===== config.mk =====
export PLATFORM = asap7
export DESIGN_NAME = lf_sub_pipe
export DESIGN_NICKNAME = d
export VERILOG_FILES = /design/src/rtl/lf_pkg.sv /design/src/rtl/lf_prefix_level.sv /design/src/rtl/lf_sub_pipe.sv
export SDC_FILE = /design/constraint.sdc
export NUM_CORES = 1
export LEC_CHECK = 0
export ABC_AREA = 1
export BUFFER_PORTS_ARGS = -buffer_cell BUFx2_ASAP7_75t_R
export CAP_MARGIN = 10
export CORE_UTILIZATION = 45
export CORNER = WC
export DETAILED_ROUTE_END_ITERATION = 6
export HOLD_SLACK_MARGIN = 6.0
export PLACE_DENSITY = 0.64
export SLEW_MARGIN = 10
export SYNTH_ARGS = -nofsm -noshare
export SYNTH_HDL_FRONTEND = slang
export SYNTH_SLANG_ARGS = --single-unit

===== constraint.sdc =====
# times in ps, capacitances in fF
create_clock -name clk -period 1084 [get_ports clk]
set_clock_uncertainty 5 [all_clocks]
set_input_delay 0 -clock clk [delete_from_list [all_inputs] [get_ports clk]]
set_output_delay 0 -clock clk [all_outputs]
set_load 0.5 [all_outputs]

===== src/rtl/lf_pkg.sv =====
// Shared types and helpers for the Ladner-Fischer pipelined subtractor.
package lf_pkg;

  typedef struct packed {
    logic g;
    logic p;
  } pg_t;

  localparam int unsigned LF_SUB_STAGES = 3;

  // Ceiling log2, evaluated at elaboration time.
  function automatic int unsigned lf_log2(input int unsigned n);
    int unsigned r;
    r = 0;
    for (int unsigned i = 0; i < 32; i++) begin
      if ((32'd1 << i) < n) r = i + 1;
    end
    return r;
  endfunction

endpackage


===== src/rtl/lf_prefix_level.sv =====
// One Ladner-Fischer prefix level: the upper half of each 2^(LEVEL+1) block merges with
// the most significant bit of the lower half.
module lf_prefix_level
  import lf_pkg::*;
#(
  parameter int unsigned WIDTH = 32,
  parameter int unsigned LEVEL = 0
) (
  input  pg_t [WIDTH-1:0] pg_prev,
  output pg_t [WIDTH-1:0] pg_next
);

  for (genvar i = 0; i < WIDTH; i++) begin : g_bit
    if (((i >> LEVEL) % 2) == 1) begin : g_merge
      localparam int unsigned J = ((i >> LEVEL) << LEVEL) - 1;
      assign pg_next[i].g = pg_prev[i].g | (pg_prev[i].p & pg_prev[J].g);
      assign pg_next[i].p = pg_prev[i].p & pg_prev[J].p;
    end else begin : g_pass
      assign pg_next[i] = pg_prev[i];
    end
  end

endmodule


===== src/rtl/lf_sub_pipe.sv =====
// Three-stage elastic subtractor (a - b) built on a Ladner-Fischer prefix tree.
// Define LF_SUB_OVF_EN to add the pipelined signed-overflow output ovf.
module lf_sub_pipe
  import lf_pkg::*;
#(
  parameter int unsigned WIDTH = 32
) (
  input  logic             clk,
  input  logic             rst_n,
  input  logic             in_valid,
  output logic             in_ready,
  input  logic [WIDTH-1:0] a,
  input  logic [WIDTH-1:0] b,
  output logic             out_valid,
  input  logic             out_ready,
  output logic [WIDTH-1:0] diff,
  output logic             borrow
`ifdef LF_SUB_OVF_EN
  ,
  output logic             ovf
`endif
);

  localparam int unsigned Levels = lf_log2(WIDTH);

  // Handshake and stage valid bits
  logic s1_valid_q, s2_valid_q, s3_valid_q;
  logic s1_adv, s2_adv, s3_adv, in_acc;

  always_comb begin
    s3_adv   = s3_valid_q & out_ready;
    s2_adv   = s2_valid_q & (~s3_valid_q | s3_adv);
    s1_adv   = s1_valid_q & (~s2_valid_q | s2_adv);
    in_ready = ~s1_valid_q | s1_adv;
    in_acc   = in_valid & in_ready;
  end

  always_ff @(posedge clk or negedge rst_n) begin
    if (!rst_n) begin
      s1_valid_q <= 1'b0;
      s2_valid_q <= 1'b0;
      s3_valid_q <= 1'b0;
    end else begin
      if (in_ready) s1_valid_q <= in_valid;
      if (!s2_valid_q || s2_adv) s2_valid_q <= s1_valid_q;
      if (!s3_valid_q || s3_adv) s3_valid_q <= s2_valid_q;
    end
  end

  // Stage 1: bitwise generate/propagate of a + ~b, carry-in of 1 folded into bit 0
  logic [WIDTH-1:0] nb, s1_x_d;
  pg_t  [WIDTH-1:0] s1_pg_d;

  always_comb begin
    nb     = ~b;
    s1_x_d = a ^ nb;
    for (int i = 0; i < WIDTH; i++) begin
      s1_pg_d[i].g = a[i] & nb[i];
      s1_pg_d[i].p = s1_x_d[i];
    end
    s1_pg_d[0].g = a[0] | nb[0];
  end

  pg_t  [WIDTH-1:0] s1_pg_q;
  logic [WIDTH-1:0] s1_x_q;
`ifdef LF_SUB_OVF_EN
  logic s1_am_q, s1_bm_q;
`endif

  always_ff @(posedge clk) begin
    if (in_acc) begin
      s1_pg_q <= s1_pg_d;
      s1_x_q  <= s1_x_d;
`ifdef LF_SUB_OVF_EN
      s1_am_q <= a[WIDTH-1];
      s1_bm_q <= b[WIDTH-1];
`endif
    end
  end

  // Stage 2: prefix levels 0 .. Levels-2
  for (genvar k = 0; k < Levels - 1; k++) begin : g_s2
    pg_t [WIDTH-1:0] pg_lvl;
    if (k == 0) begin : g_first
      lf_prefix_level #(
        .WIDTH(WIDTH),
        .LEVEL(k)
      ) u_lvl (
        .pg_prev(s1_pg_q),
        .pg_next(pg_lvl)
      );
    end else begin : g_chain
      lf_prefix_level #(
        .WIDTH(WIDTH),
        .LEVEL(k)
      ) u_lvl (
        .pg_prev(g_s2[k-1].pg_lvl),
        .pg_next(pg_lvl)
      );
    end
  end

  pg_t  [WIDTH-1:0] s2_pg_d, s2_pg_q;
  logic [WIDTH-1:0] s2_x_q;
`ifdef LF_SUB_OVF_EN
  logic s2_am_q, s2_bm_q;
`endif

  assign s2_pg_d = g_s2[Levels-2].pg_lvl;

  always_ff @(posedge clk) begin
    if (s1_adv) begin
      s2_pg_q <= s2_pg_d;
      s2_x_q  <= s1_x_q;
`ifdef LF_SUB_OVF_EN
      s2_am_q <= s1_am_q;
      s2_bm_q <= s1_bm_q;
`endif
    end
  end

  // Stage 3: final prefix level, sum and borrow
  pg_t  [WIDTH-1:0] s3_pg;
  logic [WIDTH-1:0] grp_g, grp_p, carry, s3_diff_d;
  logic             s3_borrow_d;

  lf_prefix_level #(
    .WIDTH(WIDTH),
    .LEVEL(Levels - 1)
  ) u_last (
    .pg_prev(s2_pg_q),
    .pg_next(s3_pg)
  );

  always_comb begin
    for (int i = 0; i < WIDTH; i++) begin
      grp_g[i] = s3_pg[i].g;
      grp_p[i] = s3_pg[i].p;
    end
    carry       = {grp_g[WIDTH-2:0], 1'b1};
    s3_diff_d   = s2_x_q ^ carry;
    s3_borrow_d = ~grp_g[WIDTH-1];
  end

  // Group propagates out of the last level have no consumer.
  logic unused_grp_p;
  assign unused_grp_p = ^grp_p;

  logic [WIDTH-1:0] s3_diff_q;
  logic             s3_borrow_q;
`ifdef LF_SUB_OVF_EN
  logic s3_ovf_d, s3_ovf_q;
  assign s3_ovf_d = (s2_am_q != s2_bm_q) && (s3_diff_d[WIDTH-1] != s2_am_q);
`endif

  always_ff @(posedge clk) begin
    if (s2_adv) begin
      s3_diff_q   <= s3_diff_d;
      s3_borrow_q <= s3_borrow_d;
`ifdef LF_SUB_OVF_EN
      s3_ovf_q    <= s3_ovf_d;
`endif
    end
  end

  assign out_valid = s3_valid_q;
  assign diff      = s3_diff_q;
  assign borrow    = s3_borrow_q;
`ifdef LF_SUB_OVF_EN
  assign ovf       = s3_ovf_q;
`endif

endmodule

===== asap7_excerpts/config.mk =====
# Some lines of asap7/config.mk
# The design's config.mk overrides what is set with ?=.
export DONT_USE_CELLS          = *x1p*_ASAP7* *xp*_ASAP7*
export DONT_USE_CELLS          += SDF* ICG*
export MIN_ROUTING_LAYER       ?= M2
export MIN_CLK_ROUTING_LAYER   ?= M4
export MAX_ROUTING_LAYER       ?= M7

===== asap7_excerpts/tech.lef =====
# Some lines of asap7/lef/asap7_tech_1x_201209.lef
LAYER M2
  TYPE ROUTING ;
  DIRECTION HORIZONTAL ;
  WIDTH 0.018 ;
  PITCH 0.045 0.036 ;
END M2
LAYER M3
  TYPE ROUTING ;
  DIRECTION VERTICAL ;
  PITCH 0.036 ;
  WIDTH 0.018 ;
END M3
LAYER M4
  TYPE ROUTING ;
  DIRECTION HORIZONTAL ;
  PITCH 0.048 ;
  WIDTH 0.024 ;
END M4
LAYER M5
  TYPE ROUTING ;
  DIRECTION VERTICAL ;
  PITCH 0.048 ;
  WIDTH 0.024 ;
END M5
LAYER M6
  TYPE ROUTING ;
  DIRECTION HORIZONTAL ;
  PITCH 0.064 ;
  WIDTH 0.032 ;
END M6
LAYER M7
  TYPE ROUTING ;
  DIRECTION VERTICAL ;
  PITCH 0.064 ;
  WIDTH 0.032 ;
  TYPE ROUTING ;
  DIRECTION VERTICAL ;
END M7
# Some lines of asap7/lef/asap7sc7p5t_28_R_1x_220121a.lef
SITE asap7sc7p5t
  CLASS CORE ;
  SIZE 0.054 BY 0.270 ;
END asap7sc7p5t

===== asap7_excerpts/setRC.tcl =====
# Some lines of asap7/setRC.tcl
# kohm/um and fF/um, for estimates until the routed wires are extracted.
set_layer_rc -layer M2 -resistance 4.62311E-02 -capacitance 1.84542E-01
set_layer_rc -layer M3 -resistance 3.63251E-02 -capacitance 1.53955E-01
set_layer_rc -layer M4 -resistance 2.03083E-02 -capacitance 1.89434E-01
set_layer_rc -layer M5 -resistance 1.93005E-02 -capacitance 1.71593E-01
set_layer_rc -layer M6 -resistance 1.18619E-02 -capacitance 1.76146E-01
set_layer_rc -layer M7 -resistance 1.25311E-02 -capacitance 1.47030E-01
set_wire_rc -signal -resistance 3.23151E-02 -capacitance 1.73323E-01
set_wire_rc -clock -resistance 5.13971E-02 -capacitance 1.44549E-01

===== asap7_excerpts/cells.lib =====
/* An excerpt, not the whole library; the values are those that the flow read. Cells: for some kinds
   of gate, the type with the most total area after synthesis of run 1. Some cells of the worst
   setup path after synthesis of run 1 are included. Delay tables are given for some arcs of that
   path, cut to the rows and columns near its slews and loads. Of an arc's conditions, only those
   that set its delay on the path are kept. The other tables are samples, cut to their first index
   points. All files have the units and conditions of the first. Everything else is left out. */
/* asap7/lib/NLDM/asap7sc7p5t_AO_RVT_SS_nldm_211120.lib.gz */
library (asap7sc7p5t_AO_RVT_SS_nldm_211120) {
  delay_model : table_lookup;
  capacitive_load_unit (1,ff);
  leakage_power_unit : "1pW";
  time_unit : "1ps";
  voltage_unit : "1V";
  input_threshold_pct_fall : 50;
  input_threshold_pct_rise : 50;
  nom_temperature : 100;
  nom_voltage : 0.63;
  output_threshold_pct_fall : 50;
  output_threshold_pct_rise : 50;
  slew_lower_threshold_pct_fall : 10;
  slew_lower_threshold_pct_rise : 10;
  slew_upper_threshold_pct_fall : 90;
  slew_upper_threshold_pct_rise : 90;
  operating_conditions (PVT_0P63V_100C) {
    process : 1;
    temperature : 100;
    voltage : 0.63;
  }
  power_lut_template (power_template_7x7_x1) {
    variable_1 : input_transition_time;
    variable_2 : total_output_net_capacitance;
  }
  cell (AO21x1_ASAP7_75t_R) {
    area : 0.08748;
    leakage_power () {
      value : 1595.57;
    }
    pin (Y) {
      direction : output;
      function : "(A1 * A2) + (B)";
      internal_power () {
        related_pin : "B";
        when : "(!A1 * !A2)";
        rise_power (power_template_7x7_x1) {
          index_1 ("5, 10");
          index_2 ("0.72, 1.44");
          values ( \
            "0.0825674, 0.085276", \
            "0.0801757, 0.0829891" \
          );
        }
      }
    }
    pin (A1) {
      direction : input;
      capacitance : 0.514506;
    }
    pin (A2) {
      direction : input;
      capacitance : 0.528252;
    }
    pin (B) {
      direction : input;
      capacitance : 0.529141;
    }
  }
}
/* asap7/lib/NLDM/asap7sc7p5t_INVBUF_RVT_SS_nldm_220122.lib.gz */
library (asap7sc7p5t_INVBUF_RVT_SS_nldm_211120) {
  lu_table_template (delay_template_7x7_x1) {
    variable_1 : input_net_transition;
    variable_2 : total_output_net_capacitance;
  }
  cell (BUFx3_ASAP7_75t_R) {
    area : 0.08748;
    pin (Y) {
      direction : output;
      function : "A";
      timing () {
        related_pin : "A";
        timing_sense : positive_unate;
        timing_type : combinational;
        cell_fall (delay_template_7x7_x1) {
          index_1 ("40, 80, 160");
          index_2 ("5.76, 11.52, 23.04");
          values ( \
            "46.0787, 56.0753, 74.8951", \
            "57.2445, 67.4644, 86.3942", \
            "72.0153, 82.5057, 101.724" \
          );
        }
      }
    }
    pin (A) {
      direction : input;
      capacitance : 0.587707;
    }
  }
  cell (INVx2_ASAP7_75t_R) {
    area : 0.05832;
    pin (Y) {
      direction : output;
      function : "!A";
      timing () {
        related_pin : "A";
        timing_sense : negative_unate;
        timing_type : combinational;
        cell_fall (delay_template_7x7_x1) {
          index_1 ("20, 40, 80, 160");
          index_2 ("1.44, 2.88");
          values ( \
            "12.669, 16.7959", \
            "17.0873, 22.8326", \
            "23.0666, 31.2309", \
            "31.041, 42.288" \
          );
        }
      }
    }
    pin (A) {
      direction : input;
      capacitance : 1.10936;
    }
  }
}
/* asap7/lib/NLDM/asap7sc7p5t_OA_RVT_SS_nldm_211120.lib.gz */
library (asap7sc7p5t_OA_RVT_SS_nldm_211120) {
  lu_table_template (delay_template_7x7_x1) {
    variable_1 : input_net_transition;
    variable_2 : total_output_net_capacitance;
  }
  cell (OA21x2_ASAP7_75t_R) {
    area : 0.10206;
    pin (Y) {
      direction : output;
      function : "(A1 * B) + (A2 * B)";
      timing () {
        related_pin : "B";
        timing_sense : positive_unate;
        timing_type : combinational;
        when : "(A1 * !A2)";
        cell_rise (delay_template_7x7_x1) {
          index_1 ("20, 40, 80");
          index_2 ("1.44, 2.88");
          values ( \
            "35.238, 41.0318", \
            "40.1875, 45.9779", \
            "48.4416, 54.4008" \
          );
        }
      }
    }
    pin (A1) {
      direction : input;
      capacitance : 0.513005;
    }
    pin (A2) {
      direction : input;
      capacitance : 0.542924;
    }
    pin (B) {
      direction : input;
      capacitance : 0.531608;
    }
  }
  cell (OAI21x1_ASAP7_75t_R) {
    area : 0.11664;
    leakage_power () {
      value : 1909.21;
    }
    pin (Y) {
      direction : output;
      function : "(!A1 * !A2) + (!B)";
    }
    pin (A1) {
      direction : input;
      capacitance : 1.02824;
    }
    pin (A2) {
      direction : input;
      capacitance : 0.874367;
    }
    pin (B) {
      direction : input;
      capacitance : 1.16756;
    }
  }
}
/* asap7/lib/NLDM/asap7sc7p5t_SEQ_RVT_SS_nldm_220123.lib */
library (asap7sc7p5t_SEQ_RVT_SS_nldm_220123) {
  lu_table_template (delay_template_7x7) {
    variable_1 : input_net_transition;
    variable_2 : total_output_net_capacitance;
  }
  power_lut_template (passive_power_template_7x1) {
    variable_1 : input_transition_time;
  }
  cell (DFFASRHQNx1_ASAP7_75t_R) {
    area : 0.37908;
    pin (QN) {
      direction : output;
      function : "IQN";
      timing () {
        related_pin : "CLK";
        timing_sense : non_unate;
        timing_type : rising_edge;
        cell_rise (delay_template_7x7) {
          index_1 ("5, 10");
          index_2 ("2.88, 5.76");
          values ( \
            "97.0244, 119.339", \
            "98.8772, 121.191" \
          );
        }
      }
    }
    pin (CLK) {
      direction : input;
      capacitance : 0.433982;
    }
    pin (D) {
      direction : input;
      capacitance : 0.527811;
    }
    pin (RESETN) {
      direction : input;
      capacitance : 0.704025;
    }
    pin (SETN) {
      direction : input;
      capacitance : 1.02641;
    }
    ff (IQN,IQNN) {
      clear : "!SETN";
      clocked_on : "CLK";
      next_state : "!D";
      preset : "!RESETN";
    }
  }
  cell (DFFHQNx1_ASAP7_75t_R) {
    area : 0.2916;
    leakage_power () {
      value : 3148.24;
    }
    pin (QN) {
      direction : output;
      function : "IQN";
    }
    pin (CLK) {
      direction : input;
      capacitance : 0.446638;
      internal_power () {
        when : "(!D * !QN)";
        fall_power (passive_power_template_7x1) {
          index_1 ("5, 10");
          values ( \
            "0.451302, 0.449199" \
          );
        }
      }
    }
    pin (D) {
      direction : input;
      capacitance : 0.524726;
    }
    ff (IQN,IQNN) {
      clocked_on : "CLK";
      next_state : "!D";
    }
  }
}
/* asap7/lib/NLDM/asap7sc7p5t_SIMPLE_RVT_SS_nldm_211120.lib.gz */
library (asap7sc7p5t_SIMPLE_RVT_SS_nldm_211120) {
  lu_table_template (delay_template_7x7_x1) {
    variable_1 : input_net_transition;
    variable_2 : total_output_net_capacitance;
  }
  cell (NAND2x1_ASAP7_75t_R) {
    area : 0.08748;
    pin (Y) {
      direction : output;
      function : "(!A) + (!B)";
      timing () {
        related_pin : "B";
        timing_sense : negative_unate;
        timing_type : combinational;
        cell_rise (delay_template_7x7_x1) {
          index_1 ("10, 20, 40");
          index_2 ("0.72, 1.44, 2.88");
          values ( \
            "13.9611, 18.9133, 28.3629", \
            "17.548, 22.3197, 31.8669", \
            "23.1055, 29.3877, 39.2225" \
          );
        }
      }
    }
    pin (A) {
      direction : input;
      capacitance : 0.924899;
    }
    pin (B) {
      direction : input;
      capacitance : 0.924444;
    }
  }
  cell (NAND2x2_ASAP7_75t_R) {
    area : 0.1458;
    pin (Y) {
      direction : output;
      function : "(!A) + (!B)";
      timing () {
        related_pin : "B";
        timing_sense : negative_unate;
        timing_type : combinational;
        cell_rise (delay_template_7x7_x1) {
          index_1 ("10, 20, 40, 80");
          index_2 ("2.88, 5.76, 11.52, 23.04");
          values ( \
            "19.1879, 28.5666, 47.2106, 84.1938", \
            "22.496, 32.0957, 50.7864, 87.796", \
            "29.5775, 39.4848, 58.0699, 95.0399", \
            "39.5017, 52.8463, 73.075, 109.878" \
          );
        }
      }
    }
    pin (A) {
      direction : input;
      capacitance : 1.79122;
    }
    pin (B) {
      direction : input;
      capacitance : 1.91095;
    }
  }
  cell (NOR2x1_ASAP7_75t_R) {
    area : 0.08748;
    leakage_power () {
      value : 1352.53;
    }
    pin (Y) {
      direction : output;
      function : "(!A * !B)";
    }
    pin (A) {
      direction : input;
      capacitance : 0.940205;
    }
    pin (B) {
      direction : input;
      capacitance : 0.955654;
    }
  }
  cell (NOR2x2_ASAP7_75t_R) {
    area : 0.1458;
    pin (Y) {
      direction : output;
      function : "(!A * !B)";
      timing () {
        related_pin : "A";
        timing_sense : negative_unate;
        timing_type : combinational;
        cell_fall (delay_template_7x7_x1) {
          index_1 ("20, 40, 80");
          index_2 ("2.88, 5.76, 11.52");
          values ( \
            "21.0261, 28.1682, 42.2903", \
            "28.217, 35.8655, 49.7861", \
            "38.6908, 49.063, 65.4783" \
          );
        }
      }
    }
    pin (A) {
      direction : input;
      capacitance : 1.81013;
    }
    pin (B) {
      direction : input;
      capacitance : 1.92722;
    }
  }
}

; ---- Use of the excerpt's cells after synthesis of run 1
[synth_cell_usage]
columns = cell, n, area_um2
row1 = DFFHQNx1, 176, 51.322
row2 = AO21x1, 136, 11.897
row3 = NOR2x1, 119, 10.410
row4 = OAI21x1, 55, 6.415
row5 = NAND2x1, 50, 4.374
row6 = OA21x2, 42, 4.287
row7 = DFFASRHQNx1, 3, 1.137
row8 = NAND2x2, 3, 0.437
row9 = BUFx3, 4, 0.350
row10 = NOR2x2, 1, 0.146
row11 = INVx2, 2, 0.117
row12 = types not in the excerpt (19), 319, 28.839
row13 = total, 910, 119.731

; ---- Cell delays on the worst setup path before layout of run 1
; No wires, ideal clock.
[synth_launch]
path_kind = register -> register
launch_clk_at_ps = 0.0
[synth_arcs]
columns = cell, arc, edge_in_out, input_transition_ps, fanout, load_fF, arc_delay_ps
row1 = DFFASRHQNx1, CLK->QN, rise->rise, 0.0, 3, 3.37, 98.9
row2 = NOR2x2, A->Y, rise->fall, 68.7, 4, 4.38, 40.7
row3 = NAND2x2, B->Y, fall->rise, 41.9, 10, 6.19, 41.5
row4 = INVx2, A->Y, rise->fall, 59.3, 2, 2.42, 24.7
row5 = NAND2x2, B->Y, fall->rise, 25.8, 5, 3.94, 28.1
row6 = NAND2x2, B->Y, rise->fall, 53.7, 8, 6.24, 35.3
row7 = BUFx3, A->Y, fall->fall, 42.5, 10, 8.06, 50.8
row8 = NAND2x1, B->Y, fall->rise, 34.1, 1, 0.53, 19.9
row9 = OA21x2, B->Y, rise->rise, 27.6, 1, 0.52, 33.4
[synth_capture]
arrival_time_ps = 373.4
required_ps = 1050.7
path_slack_ps = 677.3

==> flow_summary.yaml, run 1 <==
run_status:
  status: "complete, no violations"
grt:
  grt_max_degree: 67
  grt_overflow_total: 0
  grtUsageTotal_pct: 8.061
  grt_pass1_wl_um: 3636
  grt_pass1_vias: 7638
worst_setup_path:
  reg2reg_from: "out_valid"
  slowest_stage: "INVx2"
  worst-path-max-fanout: 51
  crit_family: "simple AND/OR/NAND/NOR gates"
  cp_data_arrival_time_ps: 808
  startpoint: "out_valid"
  required_ps: 1177
  critical_path.cell_chain: "NOR2x2 -> NAND2x2 -> AND2x4 -> INVx2 -> BUFx2 -> NOR2x1 -> INVx1 -> OAI21x1"
  cp-start-kind: "register"
  critPathBufInv: 3
  endpoint_kind: "register"
  critPathMaxStageDelay_ps: 131
  crit_type: "reg -> reg"
routing:
  wl_per_cell_um: 1.598
  drt_wl_total_um: 2216
  post_drt_via_cell_ratio: 5.977
  ant_nets: 0
  drt_pass1_iterations: 4
  drt_iter0_markers: 118
  drc_errors: 0
  via_count: 8290
sta:
  drv_slew: 0
  min_period_over_period_pct: 65.98
  setup_tns_ps: 0
  fmax_ghz: 1.398
  grt_setup_unrepaired: "no"
  worstMarginPinSlew_ps: 221.4
  min_period_ps: 715.2
  slew_headroom_pct: 30.81
  finalSetupViolations: 0
  final_hold_viol_count: 0
job:
  maxCapViolCount: 0
synth:
  syn-cell-area_um2: 119.7
  ys_seq_area_share_pct: 43.81
  synth_cell_types: 30
  synth_area_per_cell_um2: 0.1316
  yosys_warnings: 1
  synth-seq-cells: 179
  netlist_instances: 910
place:
  placed_cell_area_um2: 127.8
  gp_congestion: 0.5454
  dp_hpwl_um: 1524
  io_buffers: 102
min_path:
  hold_start: "a[12]"
  hold_path_class: "in -> reg"
cells_and_area:
  design_area_um2: 153.4
  seqCellArea_um2: 52.46
  num_antenna_cells: 0
  final_cell_mix: "BUFx2 (364), DFFHQNx1 (176), AO21x1 (136), INVx1 (121), NOR2x1 (119)"
  syn2layout_area_growth_pct: 28.13
  layout_commonest_cell: "BUFx2"
  drive_above_1_share_pct: 41.52
  nets: 1323
  fillers: 1420
  multiInputGateArea_um2: 58.28
die:
  ios: 103
  rows: 60
  die-area_um2: 335.3
  core_area_um2: 263.3
  initial_core_util_pct: 45.47
  die_x_um: 18.31
  fp.dieH_um: 18.31
clock_tree:
  post-cts-setup-buffers: 0
  clockRootBuffer: "BUFx4"
  cts_buffers: 17
  clkLatencyLatePin_ps: 125
  tritoncts: "built"
  cts_max_path_buffers: 2
  htree_levels: 4
  cts.sinks: 179
  clk_pin_slew_ps: 25
power_and_ir_drop:
  power.density_mw_per_mm2: 3701
  leakagePower_nw: 1749
  peakVddDrop_uv: 1475
[per-stage QoR]
| stage | std cells | power, W | worst slack [ps] | utilization, % | hold WS [ps] |
|---|---|---|---|---|---|
| global placement | 1099 | 0.0003979 | 376.0 | 48.54 | -9.605 |
| global route | 1387 | 0.0005866 | 334.3 | 58.26 | 6.389 |
| detailed placement | 1099 | 0.0003987 | 371.7 | 48.54 | -10.07 |
| floorplan | 912 | 0.0003671 | 677.3 | - | -33.25 |
| finish | 1387 | 0.0005677 | 368.8 | 58.26 | 8.591 |
| CTS | 1359 | 0.0005690 | 368.5 | 57.49 | -36.68 |
[path summary, 6_finish.rpt]
check                              end  slack [ps]  cells past startpoint
setup / recovery           s2_pg_q[13]         369                      8
min in group asynchronous   s1_valid_q          24                      8
hold reg to reg            s2_pg_q[58]          72                      1
setup reg to reg           s2_pg_q[13]         369                      8
max in group asynchronous    out_valid        1020                      8
hold / removal             s1_pg_q[25]           9                      7
[state kept, by name, summed over array words and instances, names as in the netlist]
register and flops:
s2_pg_q 47, s1_pg_q 33, diff 32, s2_x_q 32
s1_x_q 31, borrow 1, out_valid 1, s1_valid_q 1
s2_valid_q 1
[power breakdown]
part           switching, W  internal [W]  total [W]
clock network     0.0000570      0.000101   0.000159
logic             0.0000665     0.0000940   0.000162
registers         0.0000304      0.000217   0.000247
[logic make-up (layout without fill, tap and decap cells)]
logic type / count (synthesis) / count (layout) / synth area share [%]
simple gates: 230 / 230 / 17.23
other cells: 1 / 3 / 0.03653
compound gates: 272 / 272 / 23.00
xor+xnor: 63 / 63 / 8.439
flops: 179 / 179 / 43.81
buf+inv: 165 / 520 / 7.477
[routing by layer]
layer  part of all wire (%)  global-route usage, %  wire, µm
M3                       40                  12.95       895
M7                        0                      0         0
M4                      5.8                  2.156       129
M5                      2.3                  1.918        50
M6                        0                      0         0
M2                       51                  22.95      1141
[worst min-delay path, delay by kind of cell]
family / cells / cell delay (ps)
and+or+nand+nor: 1 / 11
AOI/OAI and AO/OA: 1 / 34
buffers and inverters: 5 / 113
[area by class of cell]
| class | instances | area share (%) |
|---|---|---|
| clock inverter | 3 | 0.2281 |
| multi-input combinational | 565 | 37.99 |
| inverter | 123 | 3.526 |
| clock buffer | 28 | 4.248 |
| tap | 120 | 2.281 |
| sequential | 179 | 34.19 |
| timing repair buffer | 366 | 17.45 |
| tie | 3 | 0.08553 |
[Yosys cell counts]
| library cell | n | area share [%] |
|---|---|---|
| DFFHQNx1 | 176 | 43 |
| AO21x1 | 136 | 9.9 |
| INVx1 | 121 | 4.4 |
| NOR2x1 | 119 | 8.7 |
| OAI21x1 | 55 | 5.4 |
| NAND2x1 | 50 | 3.7 |
| OA21x2 | 42 | 3.6 |
| XOR2x2 | 40 | 5.4 |
| AND3x1 | 37 | 2.7 |
| BUFx2 | 35 | 2.1 |
| AOI21x1 | 24 | 2.3 |
| XNOR2x2 | 23 | 3.1 |
| AND2x2 | 15 | 1.1 |
| AO22x1 | 5 | 0.55 |
| BUFx3 | 4 | 0.29 |
| OAI22x1 | 4 | 0.49 |
| AOI22x1 | 3 | 0.37 |
| DFFASRHQNx1 | 3 | 0.95 |
| NAND2x2 | 3 | 0.37 |
| AOI211x1 | 2 | 0.29 |
| BUFx12f | 2 | 0.44 |
| INVx2 | 2 | 0.097 |
| NOR3x1 | 2 | 0.27 |
| AND2x4 | 1 | 0.12 |
| BUFx4f | 1 | 0.097 |
| NAND3x1 | 1 | 0.13 |
| NOR2x2 | 1 | 0.12 |
| OA211x2 | 1 | 0.097 |
| OR2x2 | 1 | 0.073 |
| TIEHIx1 | 1 | 0.037 |
[timing repair]
action | CTS | global route
hold endpoints to repair | 72 | 18
gates resized for setup | 0 | 0
hold buffers | 229 | 28
(Power assumes the default switching activity.)
==> run 2: changes to the inputs <==
Clock period 1084 ps to 734 ps, I/O delays scaled along.
==> run 2 against run 1 <==
Sequential share of layout area decreased by 0.16 points; first-iteration DRC count increased by 30%; non-clock buffer count increased by 11; largest cell class unchanged; clock power rose by 23%; critical path type is now reg -> out.
==> flow_summary.yaml, run 2 (synthesis results as in run 1) <==
worst_setup_path:
  critPathMaxStageDelay_ps: 120
  worst-path-max-fanout: 40
  cp-start-kind: "register"
  required_ps: 729
  critPathBufInv: 4
  slowest_stage: "BUFx2"
  crit_family: "buffers and inverters"
  cp_data_arrival_time_ps: 637
  crit_type: "reg -> out"
  endpoint_kind: "output port"
  critical_path.cell_chain: "INVx1 -> NAND2x2 -> INVx2 -> NAND2x2 -> BUFx2 -> BUFx2"
grt:
  grt_overflow_total: 0
  grt_pass1_wl_um: 3621
  grtUsageTotal_pct: 8.123
  grt_max_degree: 42
  grt_pass1_vias: 7505
cells_and_area:
  drive_above_1_share_pct: 42.06
  layout_commonest_cell: "BUFx2"
  final_util_pct: 58.54
  syn2layout_area_growth_pct: 28.75
  final_cell_mix: "BUFx2 (371), DFFHQNx1 (176), AO21x1 (136), INVx1 (121), NOR2x1 (119)"
  num_antenna_cells: 0
  largest_reg_flops: 47
  max_flop_register: "s2_pg_q"
  nets: 1334
  reg.largest.list: "s2_pg_q x47, s1_pg_q x33"
clock_tree:
  cts_buffers: 17
  cts_resized: 0
  cts.sinks: 179
  hold_buffers: 229
  clk_pin_slew_ps: 29
  clkLatencyLatePin_ps: 129
  tritoncts: "built"
  post-cts-setup-buffers: 0
  htree_levels: 4
  cts_max_path_buffers: 2
  clockRootBuffer: "BUFx4"
die:
  fp.dieH_um: 18.31
  initial_core_util_pct: 45.47
  ios: 103
  rows: 60
  die-area_um2: 335.3
  die_x_um: 18.31
  core_area_um2: 263.3
run_status:
  status: "complete, no violations"
power_and_ir_drop:
  power.density_mw_per_mm2: 5188
  p_comb_share_pct: 30.0
  p_clk_share_pct: 24.4
  finalPower_w: 0.0007998
  power_switching_w: 0.0002410
  peakVddDrop_uv: 2383
  sw_frac_of_total_pct: 30.14
  pwr-share-seq_pct: 45.7
  internal-power_w: 0.0005570
  leakagePower_nw: 1732
sta:
  drv_slew: 0
  slew_headroom_pct: 26.08
  finalSetupViolations: 0
  fmax_ghz: 1.558
  setup_tns_ps: 0
  worstMarginPinSlew_ps: 236.5
  finalHoldWorstSlack_ps: 9.351
  min_period_ps: 641.7
  final_hold_viol_count: 0
  min_period_over_period_pct: 87.43
  grt_setup_unrepaired: "no"
routing:
  drt_wl_total_um: 2255
  post_drt_via_cell_ratio: 6.006
  ant_nets: 0
  wl_m2_um: 1146
  dr_wl_m4_um: 142
  wl_per_cell_um: 1.612
  drt_iter0_markers: 153
  via_count: 8403
  drc_errors: 0
  dr_wl_m3_um: 910
  drt_pass1_iterations: 3
job:
  maxCapViolCount: 0
place:
  io_buffers: 102
  gp_congestion: 0.5462
  dp_hpwl_um: 1559
min_path:
  hold_path_class: "in -> reg"
-- run 2: cell count changes in the layout (fill, tap and decap cells not counted), moves of 3 or more --
cell | before | now
BUFx6f | 1 | 4
BUFx2 | 364 | 371
BUFx10 | 19 | 16
BUFx24 | 5 | 1
BUFx4f | 3 | 0
INVx5 | 0 | 4
-- run 2: stage by stage --
step / setup slack (ps) / cell area, µm² / std cells
finish: 92.26 / 154.2 / 1399
global route: 56.33 / 154.2 / 1399
CTS: 89.60 / 151.7 / 1365
detailed placement: 140.3 / 128.4 / 1104
global placement: 153.3 / 128.4 / 1104
floorplan: 327.3 / 119.8 / 912
-- run 2: cell type report --
| class | instances | area (µm²) |
|---|---|---|
| clock buffer | 18 | 3.805 |
| clock inverter | 14 | 2.770 |
| fill | 1360 | 109.2 |
| inverter | 123 | 5.409 |
| multi-input combinational | 565 | 58.28 |
| sequential | 179 | 52.46 |
| tap | 120 | 3.499 |
| tie | 3 | 0.1312 |
| timing repair buffer | 377 | 27.80 |
-- run 2: worst paths after layout --
| check | startpoint | to | slack [ps] | cells past startpoint |
|---|---|---|---|---|
| max in group asynchronous | rst_n | s1_valid_q | 679 | 8 |
| min in group asynchronous | rst_n | out_valid | 14 | 8 |
| min reg2reg | s1_x_q[0] | s2_x_q[0] | 71 | 1 |
| min | b[6] | s1_x_q[6] | 9 | 7 |
| max | s2_valid_q | in_ready | 92 | 6 |
| max reg2reg | s2_valid_q | s1_pg_q[17] | 118 | 9 |
-- run 2: worst min-delay path, cell delays in order --
cell,delay (ps)
BUFx2,19
BUFx2,23
BUFx2,27
XOR2x2,33
BUFx2,25
OAI21x1,12
BUFx2,27
-- run 2: power groups by stage --
stage / Combinational (W) / Sequential (W) / Clock [W]
2_1_floorplan: 0.000177 / 0.000365 / 0
3_3_place_gp: 0.000215 / 0.000373 / 0
3_5_place_dp: 0.000216 / 0.000373 / 0
4_1_cts: 0.000239 / 0.000366 / 0.000197
5_1_grt: 0.000254 / 0.000369 / 0.000204
6_report: 0.000240 / 0.000365 / 0.000195
-- run 2: per-layer routing --
metal	global-route usage [%]	vias up	part of all wire, %
M7	0	-	0
M2	23.01	4409	51
M1	-	3611	-
M4	1.983	62	6.3
M3	12.95	321	40
M6	0	0	0
M5	2.394	0	2.4
